<file path="src/rtl/cpu_types_pkg.sv">
// Shared CPU types: register-field width and the hazard sequencer state encoding.
// Pure declarations; no timing or flow-control behaviour of its own.
package cpu_types_pkg;

    localparam int REG_W = 5;

    typedef logic [REG_W-1:0] regbits_t;

    typedef enum logic [1:0] {
        RUN       = 2'd0,
        DMEM_WAIT = 2'd1,
        HALT      = 2'd2
    } hzd_state_t;

    // A MEM-stage access that is still outstanding this cycle.
    function automatic logic dmem_miss(input logic dren, input logic dwen, input logic hit);
        return (dren | dwen) & ~hit;
    endfunction

endpackage

</file>
<file path="src/rtl/load_use_detect.sv">
// Flags a load in EX whose destination feeds a source operand of the instruction in ID.
// Purely combinational, zero latency; r0 is never a hazard because it is hardwired to zero.
module load_use_detect
    import cpu_types_pkg::*;
(
    input  logic     ex_dren,
    input  regbits_t ex_dest,
    input  regbits_t id_rs,
    input  regbits_t id_rt,
    output logic     lu_hazard
);

    assign lu_hazard = ex_dren
                     && (ex_dest != '0)
                     && ((ex_dest == id_rs) || (ex_dest == id_rt));

endmodule

</file>
<file path="src/rtl/pipeline_hazard_ctrl.sv">
// Pipeline sequencer: per-stage enables/flushes, combinational from state+inputs (same cycle).
// A dcache miss freezes every stage until dhit; halt freezes everything until reset.
module pipeline_hazard_ctrl
    import cpu_types_pkg::*;
#(
    parameter int CNT_W = 32
) (
    input  logic             CLK,
    input  logic             nRST,
    input  logic             ihit,
    input  logic             dhit,
    input  logic             mem_dren,
    input  logic             mem_dwen,
    input  regbits_t         id_rs,
    input  regbits_t         id_rt,
    input  logic             ex_dren,
    input  regbits_t         ex_dest,
    input  logic             ex_redirect,
    input  logic             wb_halt,
    output logic             pc_en,
    output logic             ifid_en,
    output logic             ifid_flush,
    output logic             idex_en,
    output logic             idex_flush,
    output logic             exmem_en,
    output logic             memwb_en,
    output logic             halted,
    output logic [CNT_W-1:0] stall_cnt,
    output logic [CNT_W-1:0] flush_cnt
);

    localparam logic [CNT_W-1:0] CNT_ONE = CNT_W'(1);

    hzd_state_t state, next_state;
    logic       lu_hazard;
    logic       stall_inc, flush_inc;
    logic       do_run;
    logic [6:0] ctl;

    load_use_detect u_lu (
        .ex_dren   (ex_dren),
        .ex_dest   (ex_dest),
        .id_rs     (id_rs),
        .id_rt     (id_rt),
        .lu_hazard (lu_hazard)
    );

    // ctl = {pc_en, ifid_en, ifid_flush, idex_en, idex_flush, exmem_en, memwb_en}
    always_comb begin
        ctl        = 7'b0;
        next_state = state;
        stall_inc  = 1'b0;
        flush_inc  = 1'b0;
        do_run     = 1'b0;

        case (state)
            RUN: begin
                if (wb_halt) begin
                    next_state = HALT;
                end else if (dmem_miss(mem_dren, mem_dwen, dhit)) begin
                    next_state = DMEM_WAIT;
                    stall_inc  = 1'b1;
                end else begin
                    do_run = 1'b1;
                end
            end
            DMEM_WAIT: begin
                if (!dhit) begin
                    stall_inc = 1'b1;
                end else begin
                    do_run     = 1'b1;
                    next_state = RUN;
                end
            end
            HALT: begin
                next_state = HALT;
            end
            default: begin
                next_state = RUN;
            end
        endcase

        // Redirect wins over load-use and fetch miss: both younger slots are squashed.
        if (do_run) begin
            if (ex_redirect) begin
                ctl       = 7'b1111111;
                flush_inc = 1'b1;
            end else if (lu_hazard) begin
                ctl       = 7'b0001111;
                stall_inc = 1'b1;
            end else if (!ihit) begin
                ctl       = 7'b0011011;
                stall_inc = 1'b1;
            end else begin
                ctl = 7'b1101011;
            end
        end
    end

    assign {pc_en, ifid_en, ifid_flush, idex_en, idex_flush, exmem_en, memwb_en} =
        nRST ? ctl : 7'b0;

    assign halted = (state == HALT);

    always_ff @(posedge CLK or negedge nRST) begin
        if (!nRST) begin
            state     <= RUN;
            stall_cnt <= '0;
            flush_cnt <= '0;
        end else begin
            state <= next_state;
            if (stall_inc && (stall_cnt != '1)) begin
                stall_cnt <= stall_cnt + CNT_ONE;
            end
            if (flush_inc && (flush_cnt != '1)) begin
                flush_cnt <= flush_cnt + CNT_ONE;
            end
        end
    end

endmodule

</file>
<file path="config.mk">
export PLATFORM = ihp-sg13g2
export DESIGN_NAME = pipeline_hazard_ctrl
export DESIGN_NICKNAME = d
export VERILOG_FILES = /design/src/rtl/cpu_types_pkg.sv /design/src/rtl/load_use_detect.sv /design/src/rtl/pipeline_hazard_ctrl.sv
export SDC_FILE = /design/constraint.sdc
export NUM_CORES = 1
export LEC_CHECK = 0
export BUFFER_PORTS_ARGS = -buffer_cell sg13g2_buf_2
export CAP_MARGIN = 20
export CORE_MARGIN = 20
export CORE_UTILIZATION = 50
export CTS_CLUSTER_SIZE = 4
export DETAILED_ROUTE_END_ITERATION = 6
export PLACE_DENSITY = 0.77
export SKIP_CTS_REPAIR_TIMING = 1
export SYNTH_ARGS = -nofsm -noshare
export SYNTH_HDL_FRONTEND = slang
export SYNTH_SLANG_ARGS = --single-unit
</file>
<file path="constraint.sdc">
create_clock -name CLK -period 3.3 [get_ports CLK]
set_input_delay 0.66 -clock CLK [delete_from_list [all_inputs] [get_ports CLK]]
set_output_delay 0.66 -clock CLK [all_outputs]
set_load 0.03 [all_outputs]
</file>
==> flow_summary.ini, run 1 <==
[place]
dpl_cell_area_sq_mm = 0.00689
io_buffers = 95
dp_hpwl_microns = 9140
gp_congestion = 0.533

[run]
cap_violations = 0

[sta]
finalCritPeriodShare_pct = 70.6
period_needed_ps = 2330
tns_ps = 0
worst_slew_pin_slew_ps = 332
slew_viol_final = 0
fmax_mhz = 429
clock_skew_ps = 7.12
final-setup-viol-count = 0
maxSlewHeadroom_pct = 86.7
hold_violations = 0
drv_fanout = 1
rsz0062_at_grt = false

[min_path]
hold_end = flush_cnt[9]$_DFFE_PN0P_
min-delay-start = flush_cnt[9]$_DFFE_PN0P_
whs_path_depth = 1
hold_path_class = reg2reg

[detailed_routing]
vias = 2649
firstDrtPassIters = 4
drt_first_iter_violations = 146
top_layer = Metal4
post_drt_wl_per_cell_microns = 25.9
ant_nets = 0
route.detailed.drc = 0
wl_metal4_microns = 135
metal2_length_microns = 6630
wl_metal3_microns = 4770
routed_wl_microns = 11500
via_per_inst = 5.95

[status]
failed_checks = fanout limit
status = finished with violations

[pwr]
p_seq_share_pct = 62.0
ir_worst_vdd_uv = 2940
p_leak_nw = 309
p_sw_mw = 0.289
swShare_pct = 16.1
power_frac_clock_pct = 33.6
power.internal_mw = 1.51
p_per_area_mw_per_mm2 = 245
pwr-share-comb_pct = 4.4

[clocking]
worstSkewPairLatency_ps = 330
h-tree-depth = 4
cts_buffers = 17
cts-root-buf = buf_4
clockBufferDepth = 2
cts.reportedPaths.clkPinSlew_ps = 30
tritoncts = done
clkSinkCount = 66

[setup_path]
crit_arrival_ps = 1670
path_max_fanout = 5
r2r_slack_ps = 1550
r2r_end = stall_cnt[3]$_DFFE_PN0P_
crit_path_end_kind = output port
reg2reg_depth = 8
startpoint_type = input port
worst_ep_required_time_ps = 2640
regToRegStartpoint = state[0]$_DFFE_PN0P_
path_class = in2out

[global_routing]
antenna_found_initial = 0
grt_pass1_vias = 2722
grtUsageTotal_pct = 7.30
overflow = 0
grt_pass1_wl_microns = 18000
grt_max_degree = 17

[yosys]
yosysWarnings = 1
synth_top_area_share_pct = 53.8
synth_cell_type_count = 32
synth_cells = 313
syn_area_sq_mm = 0.00601
synth_fp_nets = 337
syn_area_per_cell_sq_um = 19.2
netlist_top_cells_area = dfrbpq_1, xnor2_1, nand4_1, xor2_1, nand3_1
yosys_register_bits = 66
ys_seq_area_share_pct = 53.8
synth_top_cell_by_area = dfrbpq_1

[finish]
fin_nets = 457
drive_gt1_share_pct = 27.0
area_growth_pct = 22.5
antenna_cells = 0
design_area_sq_mm = 0.00736
layout_common_cells = buf_2, dfrbpq_1, xnor2_1
layout_commonest_cell = buf_2

[die]
core_area_sq_mm = 0.0116
dieArea_sq_mm = 0.0224
core.rowCount = 28
die_h_microns = 150
die_x_microns = 150
start_util_pct = 51.9
pin_count = 96
taps = 0
-- cells by family after synthesis --
| logic type | after synthesis | synth area share [%] |
|---|---|---|
| muxes | 1 | 0.302 |
| DFF | 66 | 53.8 |
| AOI/OAI and AO/OA | 16 | 2.75 |
| xor gates and xnor gates | 67 | 16.2 |
| buffers and inverters | 20 | 2.60 |
| and+or+nand+nor | 143 | 24.4 |
-- area by class of cell --
class,instances,area [sq um]
sequential,66,3230
clock buffer,17,392
timing repair buffer,114,1000
inverter,7,38.1
clock inverter,14,76.2
multi-input combinational,227,2620
fill,581,4220
-- per-layer routing --
metal | track usage [%] | vias to the layer above
Metal1 | - | 1417
Metal2 | 19.7 | 1190
Metal3 | 10.6 | 42
Metal4 | 0 | 0
Metal5 | 0 | -
-- worst max-delay path by stage --
stage	from	to	slack [ps]	cells past startpoint
3_3_place_gp	mem_dren	idex_flush	1050	7
2_1_floorplan	mem_dren	pc_en	1000	5
6_report	mem_dren	idex_flush	970	7
5_1_grt	mem_dren	idex_flush	890	7
3_5_place_dp	mem_dren	idex_flush	990	7
4_1_cts	mem_dren	idex_flush	990	7
-- power groups by stage --
stage,sequential [mW],combinational [mW],clock [mW]
detailed placement,1.13,0.0794,0
global route,1.12,0.0858,0.653
CTS,1.12,0.0801,0.614
finish,1.12,0.0789,0.605
floorplan,1.14,0.0188,0
global placement,1.13,0.0776,0
-- cells in the mapped netlist (all sizes together) --
library cell and n:
buf 13, nand3 24, nand4 30, or4 1
a221oi 2, dfrbpq 66, mux2 1, nor4 3
o21ai 6, nand3b 3, xor2 17, nand2b 5
nand2 18, inv 7, a21oi 4, a21o 1
and4 12, nor2b 1, or3 1, or2 2
xnor2 50, nor2 14, a22oi 3, and2 12
and3 13, nor3 4
-- flip-flops by register name, indices dropped and copies added, names as in the netlist --
name	count
state	2
flush_cnt	32
stall_cnt	32
-- per-stage QoR --
step	power, mW	worst slack [ps]	utilization (%)	cells	hold slack [ps]
finish	1.80	969	63.5	445	289
global route	1.86	891	63.5	445	310
CTS	1.81	989	63.5	445	291
detailed placement	1.21	992	59.5	414	281
global placement	1.20	1050	59.5	414	277
floorplan	1.16	998	-	313	255
-- worst max-delay path, stage by stage --
cell and delay [ps]:
buf_2 60, or3_1 160, a221oi_1 290, nand2_1 180, inv_1 100, and2_1 100
buf_2 120
Note: power is estimated with default switching activity, not from simulation.
==> run 2, diff against run 1 <==
--- a/config.mk
+++ b/config.mk
@@ -5,13 +5,14 @@
 export SDC_FILE = /design/constraint.sdc
 export NUM_CORES = 1
 export LEC_CHECK = 0
+export ABC_AREA = 1
 export BUFFER_PORTS_ARGS = -buffer_cell sg13g2_buf_2
 export CAP_MARGIN = 20
 export CORE_MARGIN = 20
-export CORE_UTILIZATION = 50
+export CORE_UTILIZATION = 49
 export CTS_CLUSTER_SIZE = 4
 export DETAILED_ROUTE_END_ITERATION = 6
-export PLACE_DENSITY = 0.77
+export PLACE_DENSITY = 0.78
 export SKIP_CTS_REPAIR_TIMING = 1
 export SYNTH_ARGS = -nofsm -noshare
 export SYNTH_HDL_FRONTEND = slang
==> constraint.sdc (replaced) <==
create_clock -name CLK -period 2 [get_ports CLK]
set_input_delay 0.4 -clock CLK [delete_from_list [all_inputs] [get_ports CLK]]
set_output_delay 0.4 -clock CLK [all_outputs]
set_load 0.03 [all_outputs]
==> run 2 against run 1 <==
The run ends with fanout limit, setup timing unresolved. Sequential power increased by 62%. Flip-flop and latch count did not move. Global-route usage is 0.30 points higher. Wire length up 22%. Clock skew shrank 2.0 ps. Worst hold slack worse by 40 ps. Die area is 5.4% higher. Core utilization rose by 8.1 points. Cell count up 37%. Critical path type is now reg2reg. Largest cell class unchanged.
==> flow_summary.ini, run 2 <==
[status]
status = finished with violations
failed_checks = fanout limit, setup timing

[yosys]
synth_xor_area_share_pct = 11.9
synth_fp_nets = 419
syn_area_sq_mm = 0.00632
ys_seq_area_share_pct = 51.1
yosysWarnings = 1
synth_common_cells = nand2_1, dfrbpq_1, inv_1, xnor2_1, o21ai_1
synth_top_cell_by_area = dfrbpq_1
syn_area_per_cell_sq_um = 16.0
synth.area.mux_share_pct = 0.287
netlist_top_cells_area = dfrbpq_1, xnor2_1, nand2_1, o21ai_1, inv_1
synth-simple-area-share_pct = 21.2
yosys_register_bits = 66
synth_cell_type_count = 23
synth_cells = 395
synth_compound_area_share_pct = 8.09
synth_comb_area_leader = simple AND/OR/NAND/NOR gates
yosysMostFrequentCell = nand2_1
synthFlopType = dfrbpq_1
synth_top_area_share_pct = 51.1

[global_routing]
grt_pass1_vias = 3140
grtUsageTotal_pct = 7.59
overflow = 0
antenna_found_initial = 0
grt_pass1_wl_microns = 20300
grt_max_degree = 17

[pwr]
p_seq_share_pct = 60.5
ir_worst_vdd_uv = 8170
power_frac_clock_pct = 34.1
p_leak_nw = 293
p_sw_mw = 0.499
swShare_pct = 16.7
pwr-share-comb_pct = 5.4
power.internal_mw = 2.49
p_per_area_mw_per_mm2 = 336

[detailed_routing]
wl_metal3_microns = 5110
wl_metal4_microns = 661
metal2_length_microns = 8320
top_layer = Metal4
post_drt_wl_per_cell_microns = 23.1
drt_first_iter_violations = 213
firstDrtPassIters = 4
route.detailed.drc = 0
routed_wl_microns = 14100
ant_nets = 0
via_per_inst = 5.50
vias = 3349

[sta]
finalCritPeriodShare_pct = 122
rsz0062_at_grt = true
hold_violations = 0
period_needed_ps = 2440
slew_viol_final = 0
clock_skew_ps = 5.09
fmax_mhz = 410
maxSlewHeadroom_pct = 90.2
fin_ws_ps = -438
final-setup-viol-count = 64
tns_ps = -19390
drv_fanout = 1
worst_slew_pin_slew_ps = 247

[finish]
final_util_pct = 71.7
fin_nets = 620
design_area_sq_mm = 0.00890
area_growth_pct = 40.7
top_regs = flush_cnt: 32 flops, stall_cnt: 32 flops, state: 2 flops
drive_gt1_share_pct = 34.5
layout_common_cells = buf_2, buf_1, inv_1
final_cells = 609
antenna_cells = 0
layout_commonest_cell = buf_2
nFillCells = 538

[place]
io_buffers = 95
place_inst = 553
dpl_cell_area_sq_mm = 0.00778
gp_congestion = 0.518
dp_slack_ps = -303
dp_hpwl_microns = 10400

[clocking]
cts.reportedPaths.clkPinSlew_ps = 30
clkSinkCount = 66
tritoncts = done
cts_buffers = 17
cts-root-buf = buf_4
clockBufferDepth = 2
h-tree-depth = 4
worstSkewPairLatency_ps = 330

[setup_path]
cp_num_buf_inv = 3
path_cells = nand2_2, nor2b_2, nand2_2, nor2b_2, nand3_1, nor2b_1, nand2_2, nor2b_2, nand3_1, nor3_2, nand4_1, buf_4, nor2_2, nand3_1, nor3_1, nand3_1, nor3_2, nor2b_2, buf_8, buf_16, nand2b_1, xnor2_1
crit_arrival_ps = 2630
crit_path_max_incr_delay_ps = 190
cp_top_family = simple AND/OR/NAND/NOR gates
startpoint_type = register
crit_path_end_kind = register
cp_slowest_cell = dfrbpq_2
path_class = reg2reg
worst_ep_required_time_ps = 2200
path_max_fanout = 8

[run]
cap_violations = 0

[min_path]
hold_path_class = in2reg

[die]
die_h_microns = 154
die_x_microns = 154
start_util_pct = 50.9
core_area_sq_mm = 0.0124
core.rowCount = 29
pin_count = 96
taps = 0
dieArea_sq_mm = 0.0236
-- run 2: changes by cell type after synthesis, sizes merged, moves of 9 or more --
cell / before / now
nor3: 4 / 15
and2: 12 / 0
nand2b: 5 / 15
nand2: 18 / 71
o21ai: 6 / 31
xor2: 17 / 4
inv: 7 / 50
nand4: 30 / 11
and3: 13 / 0
and4: 12 / 0
a21oi: 4 / 14
nor2b: 1 / 10
-- run 2: path summary, 6_finish.rpt --
check | from | end | slack [ps] | depth (start not counted)
max | stall_cnt[1]$_DFFE_PN0P_ | stall_cnt[4]$_DFFE_PN0P_ | -440 | 22
min reg2reg | state[0]$_DFFE_PN0P_ | state[1]$_DFFE_PN0P_ | 280 | 1
max reg2reg | stall_cnt[1]$_DFFE_PN0P_ | stall_cnt[4]$_DFFE_PN0P_ | -440 | 22
min | wb_halt | state[1]$_DFFE_PN0P_ | 250 | 3
max in group asynchronous | nRST | flush_cnt[23]$_DFFE_PN0P_ | 1000 | 4
min in group asynchronous | nRST | stall_cnt[7]$_DFFE_PN0P_ | 280 | 1
-- run 2: power groups by stage --
| stage | registers, mW | logic (mW) | clock network, mW |
|---|---|---|---|
| floorplan | 1.86 | 0.0431 | 0 |
| global placement | 1.83 | 0.153 | 0 |
| detailed placement | 1.83 | 0.157 | 0 |
| CTS | 1.81 | 0.157 | 1.03 |
| global route | 1.81 | 0.174 | 1.10 |
| finish | 1.81 | 0.161 | 1.02 |
-- run 2: cells by family (layout without fill, tap and decap cells) --
kind of cell / Yosys count / after routing
compound gates: 54 / 54
xor+xnor: 52 / 52
buf+inv: 63 / 277
flops: 66 / 66
mux: 1 / 1
simple gates: 159 / 159
-- run 2: through the flow --
| step | hold WS (ps) | power, mW |
|---|---|---|
| 2_1_floorplan | 249 | 1.90 |
| 3_3_place_gp | 268 | 1.98 |
| 3_5_place_dp | 273 | 1.98 |
| 4_1_cts | 243 | 3.00 |
| 5_1_grt | 237 | 3.08 |
| 6_report | 249 | 2.99 |
-- run 2: area by class of cell --
class / instances / area, sq um / area share (%)
clock inverter: 14 / 76.2 / 0.856
multi-input combinational: 266 / 2860 / 32.1
inverter: 50 / 274 / 3.08
timing repair buffer: 195 / 2050 / 23.0
sequential: 66 / 3240 / 36.5
clock buffer: 18 / 399 / 4.49
-- run 2: worst register-to-register path: cells and delay by family (launching register included) --
family,cells,stage delay (ps)
XOR/XNOR,1,110
AND/OR/NAND/NOR,18,1690
buffers and inverters,3,320
flip-flops,1,190
-- run 2: per-layer routing --
layer	track usage, %	up-vias
Metal5	0	-
Metal4	0.0194	0
Metal3	10.4	122
Metal2	21.3	1481
Metal1	-	1746
==> run 3, diff against run 2 <==
--- a/config.mk
+++ b/config.mk
@@ -9,11 +9,12 @@
 export BUFFER_PORTS_ARGS = -buffer_cell sg13g2_buf_2
 export CAP_MARGIN = 20
 export CORE_MARGIN = 20
-export CORE_UTILIZATION = 49
+export CORE_UTILIZATION = 50
 export CTS_CLUSTER_SIZE = 4
 export DETAILED_ROUTE_END_ITERATION = 6
-export PLACE_DENSITY = 0.78
+export PLACE_DENSITY = 0.77
 export SKIP_CTS_REPAIR_TIMING = 1
+export SKIP_LAST_GASP = 1
 export SYNTH_ARGS = -nofsm -noshare
 export SYNTH_HDL_FRONTEND = slang
 export SYNTH_SLANG_ARGS = --single-unit
==> constraint.sdc (replaced) <==
create_clock -name CLK -period 2.85 [get_ports CLK]
set_input_delay 0.57 -clock CLK [delete_from_list [all_inputs] [get_ports CLK]]
set_output_delay 0.57 -clock CLK [all_outputs]
set_load 0.03 [all_outputs]
==> run 3 against run 2 <==
The run ends with fanout limit unresolved. Flip-flop and latch count unchanged. Non-clock buffer count fell by 43. Design area fell by 11%. Worst setup slack improved by 470 ps. Cell count down 7.2%. Critical path type unchanged. Largest cell class unchanged. Largest power group unchanged.
==> flow_summary.ini, run 3 (same netlist as run 2, synthesis figures left out) <==
[global_routing]
grt_pass1_vias = 2958
grt_pass1_wl_microns = 19200
overflow = 0
grtUsageTotal_pct = 7.38
antenna_found_initial = 0
grt_max_degree = 17

[sta]
maxSlewHeadroom_pct = 89.9
final-setup-viol-count = 0
slew_viol_final = 0
finalCritPeriodShare_pct = 98.7
worst_slew_pin_slew_ps = 253
hold_violations = 0
period_needed_ps = 2810
clock_skew_ps = 6.78
tns_ps = 0
fmax_mhz = 355
drv_fanout = 1

[pwr]
p_per_area_mw_per_mm2 = 262
ir_worst_vdd_uv = 3500
p_leak_nw = 318

[detailed_routing]
firstDrtPassIters = 4
via_per_inst = 5.44
post_drt_wl_per_cell_microns = 22.4
drt_first_iter_violations = 196
vias = 3074
route.detailed.drc = 0
metal2_length_microns = 7040
wl_metal4_microns = 581
wl_metal3_microns = 5060
ant_nets = 0
routed_wl_microns = 12700

[setup_path]
r2r_end = stall_cnt[14]$_DFFE_PN0P_
cp_num_buf_inv = 20
path_max_fanout = 3
crit_start = stall_cnt[1]$_DFFE_PN0P_
worstSetupEndpoint = stall_cnt[14]$_DFFE_PN0P_
startpoint_type = register
worst_ep_required_time_ps = 3060
regToRegStartpoint = stall_cnt[1]$_DFFE_PN0P_
crit_path_end_kind = register
crit_path_frequent_cell = buf_1
worst-path-stages = 32
r2r_slack_ps = 40
cp_slowest_cell = dfrbpq_1
crit_arrival_ps = 3020
path_class = reg2reg
cp_top_family = buffers and inverters
crit_path_max_incr_delay_ps = 200
reg2reg_depth = 32

[die]
taps = 0
die_h_microns = 152
dieArea_sq_mm = 0.0232
start_util_pct = 51.6
pin_count = 96
core_area_sq_mm = 0.0123
die_x_microns = 152
core.rowCount = 29

[finish]
drive_gt1_share_pct = 22.5
layout_commonest_cell = buf_2
fin_nets = 577
area_growth_pct = 25.0
top_regs = flush_cnt: 32 flops, stall_cnt: 32 flops, state: 2 flops
layout_common_cells = buf_2, nand2_1, dfrbpq_1
final_cells = 565
antenna_cells = 0
nFillCells = 621

[place]
io_buffers = 95
dp_hpwl_microns = 9790
gp_congestion = 0.544
place_inst = 512

[clocking]
worstSkewPairLatency_ps = 330
clkSinkCount = 66
cts_buffers = 17
clockBufferDepth = 2
cts.reportedPaths.clkPinSlew_ps = 30
cts-root-buf = buf_4
h-tree-depth = 4
tritoncts = done

[status]
failed_checks = fanout limit
status = finished with violations

[min_path]
hold_path_class = reg2reg

[run]
cap_violations = 0
## run 3: cell count changes in the layout (fill, tap and decap cells not counted), moves of 6 or more
cell,delta
buf_1,-15
buf_16,-6
buf_2,-9
buf_8,-12
dfrbpq_1,+6
dfrbpq_2,-6
nand2_1,+31
nand2_2,-31
nor3_1,+6
nor3_2,-6
## run 3: metrics by stage
stage	setup slack (ps)	area [sq um]	util, %	power [mW]	hold slack (ps)
floorplan	66.0	6330	-	1.33	249
global placement	239	7250	59.1	1.37	272
detailed placement	189	7250	59.1	1.38	273
CTS	146	7720	63.0	2.09	283
global route	-147	7910	64.5	2.15	308
finish	35.6	7910	64.5	2.08	275
## run 3: where the power goes
part	switching [mW]	internal, mW
Combinational	0.0575	0.0386
Clock	0.271	0.437
Sequential	0.0124	1.26
Total	0.341	1.73
## run 3: per-layer routing
metal	part of all wire, %	global-route usage (%)	up-vias
Metal5	0	0	-
Metal3	40	10.8	91
Metal4	4.6	0.0984	0
Metal1	-	-	1652
Metal2	56	19.8	1331
## run 3: worst reg2reg max path: cells and delay by family, from the launching register on
kind | cells | stage delay [ps]
AND/OR/NAND/NOR | 11 | 1010
flip-flops | 1 | 200
XOR/XNOR | 1 | 110
buffers and inverters | 20 | 1350
## run 3: worst min-delay path by stage
stage,from,to,slack (ps),cells after the start
2_1_floorplan,state[0]$_DFFE_PN0P_,state[1]$_DFFE_PN0P_,250,1
3_3_place_gp,state[0]$_DFFE_PN0P_,state[1]$_DFFE_PN0P_,270,1
3_5_place_dp,state[0]$_DFFE_PN0P_,state[1]$_DFFE_PN0P_,270,1
4_1_cts,state[0]$_DFFE_PN0P_,state[1]$_DFFE_PN0P_,280,1
5_1_grt,state[0]$_DFFE_PN0P_,state[1]$_DFFE_PN0P_,310,1
6_report,state[0]$_DFFE_PN0P_,state[1]$_DFFE_PN0P_,280,1
## run 3: final cells by class
cell class	instances	area [sq um]	share of cell area [%]
timing repair buffer	152	1280	16.2
sequential	66	3230	40.9
clock buffer	17	392	4.96
inverter	50	272	3.44
clock inverter	14	76.2	0.964
multi-input combinational	266	2660	33.6
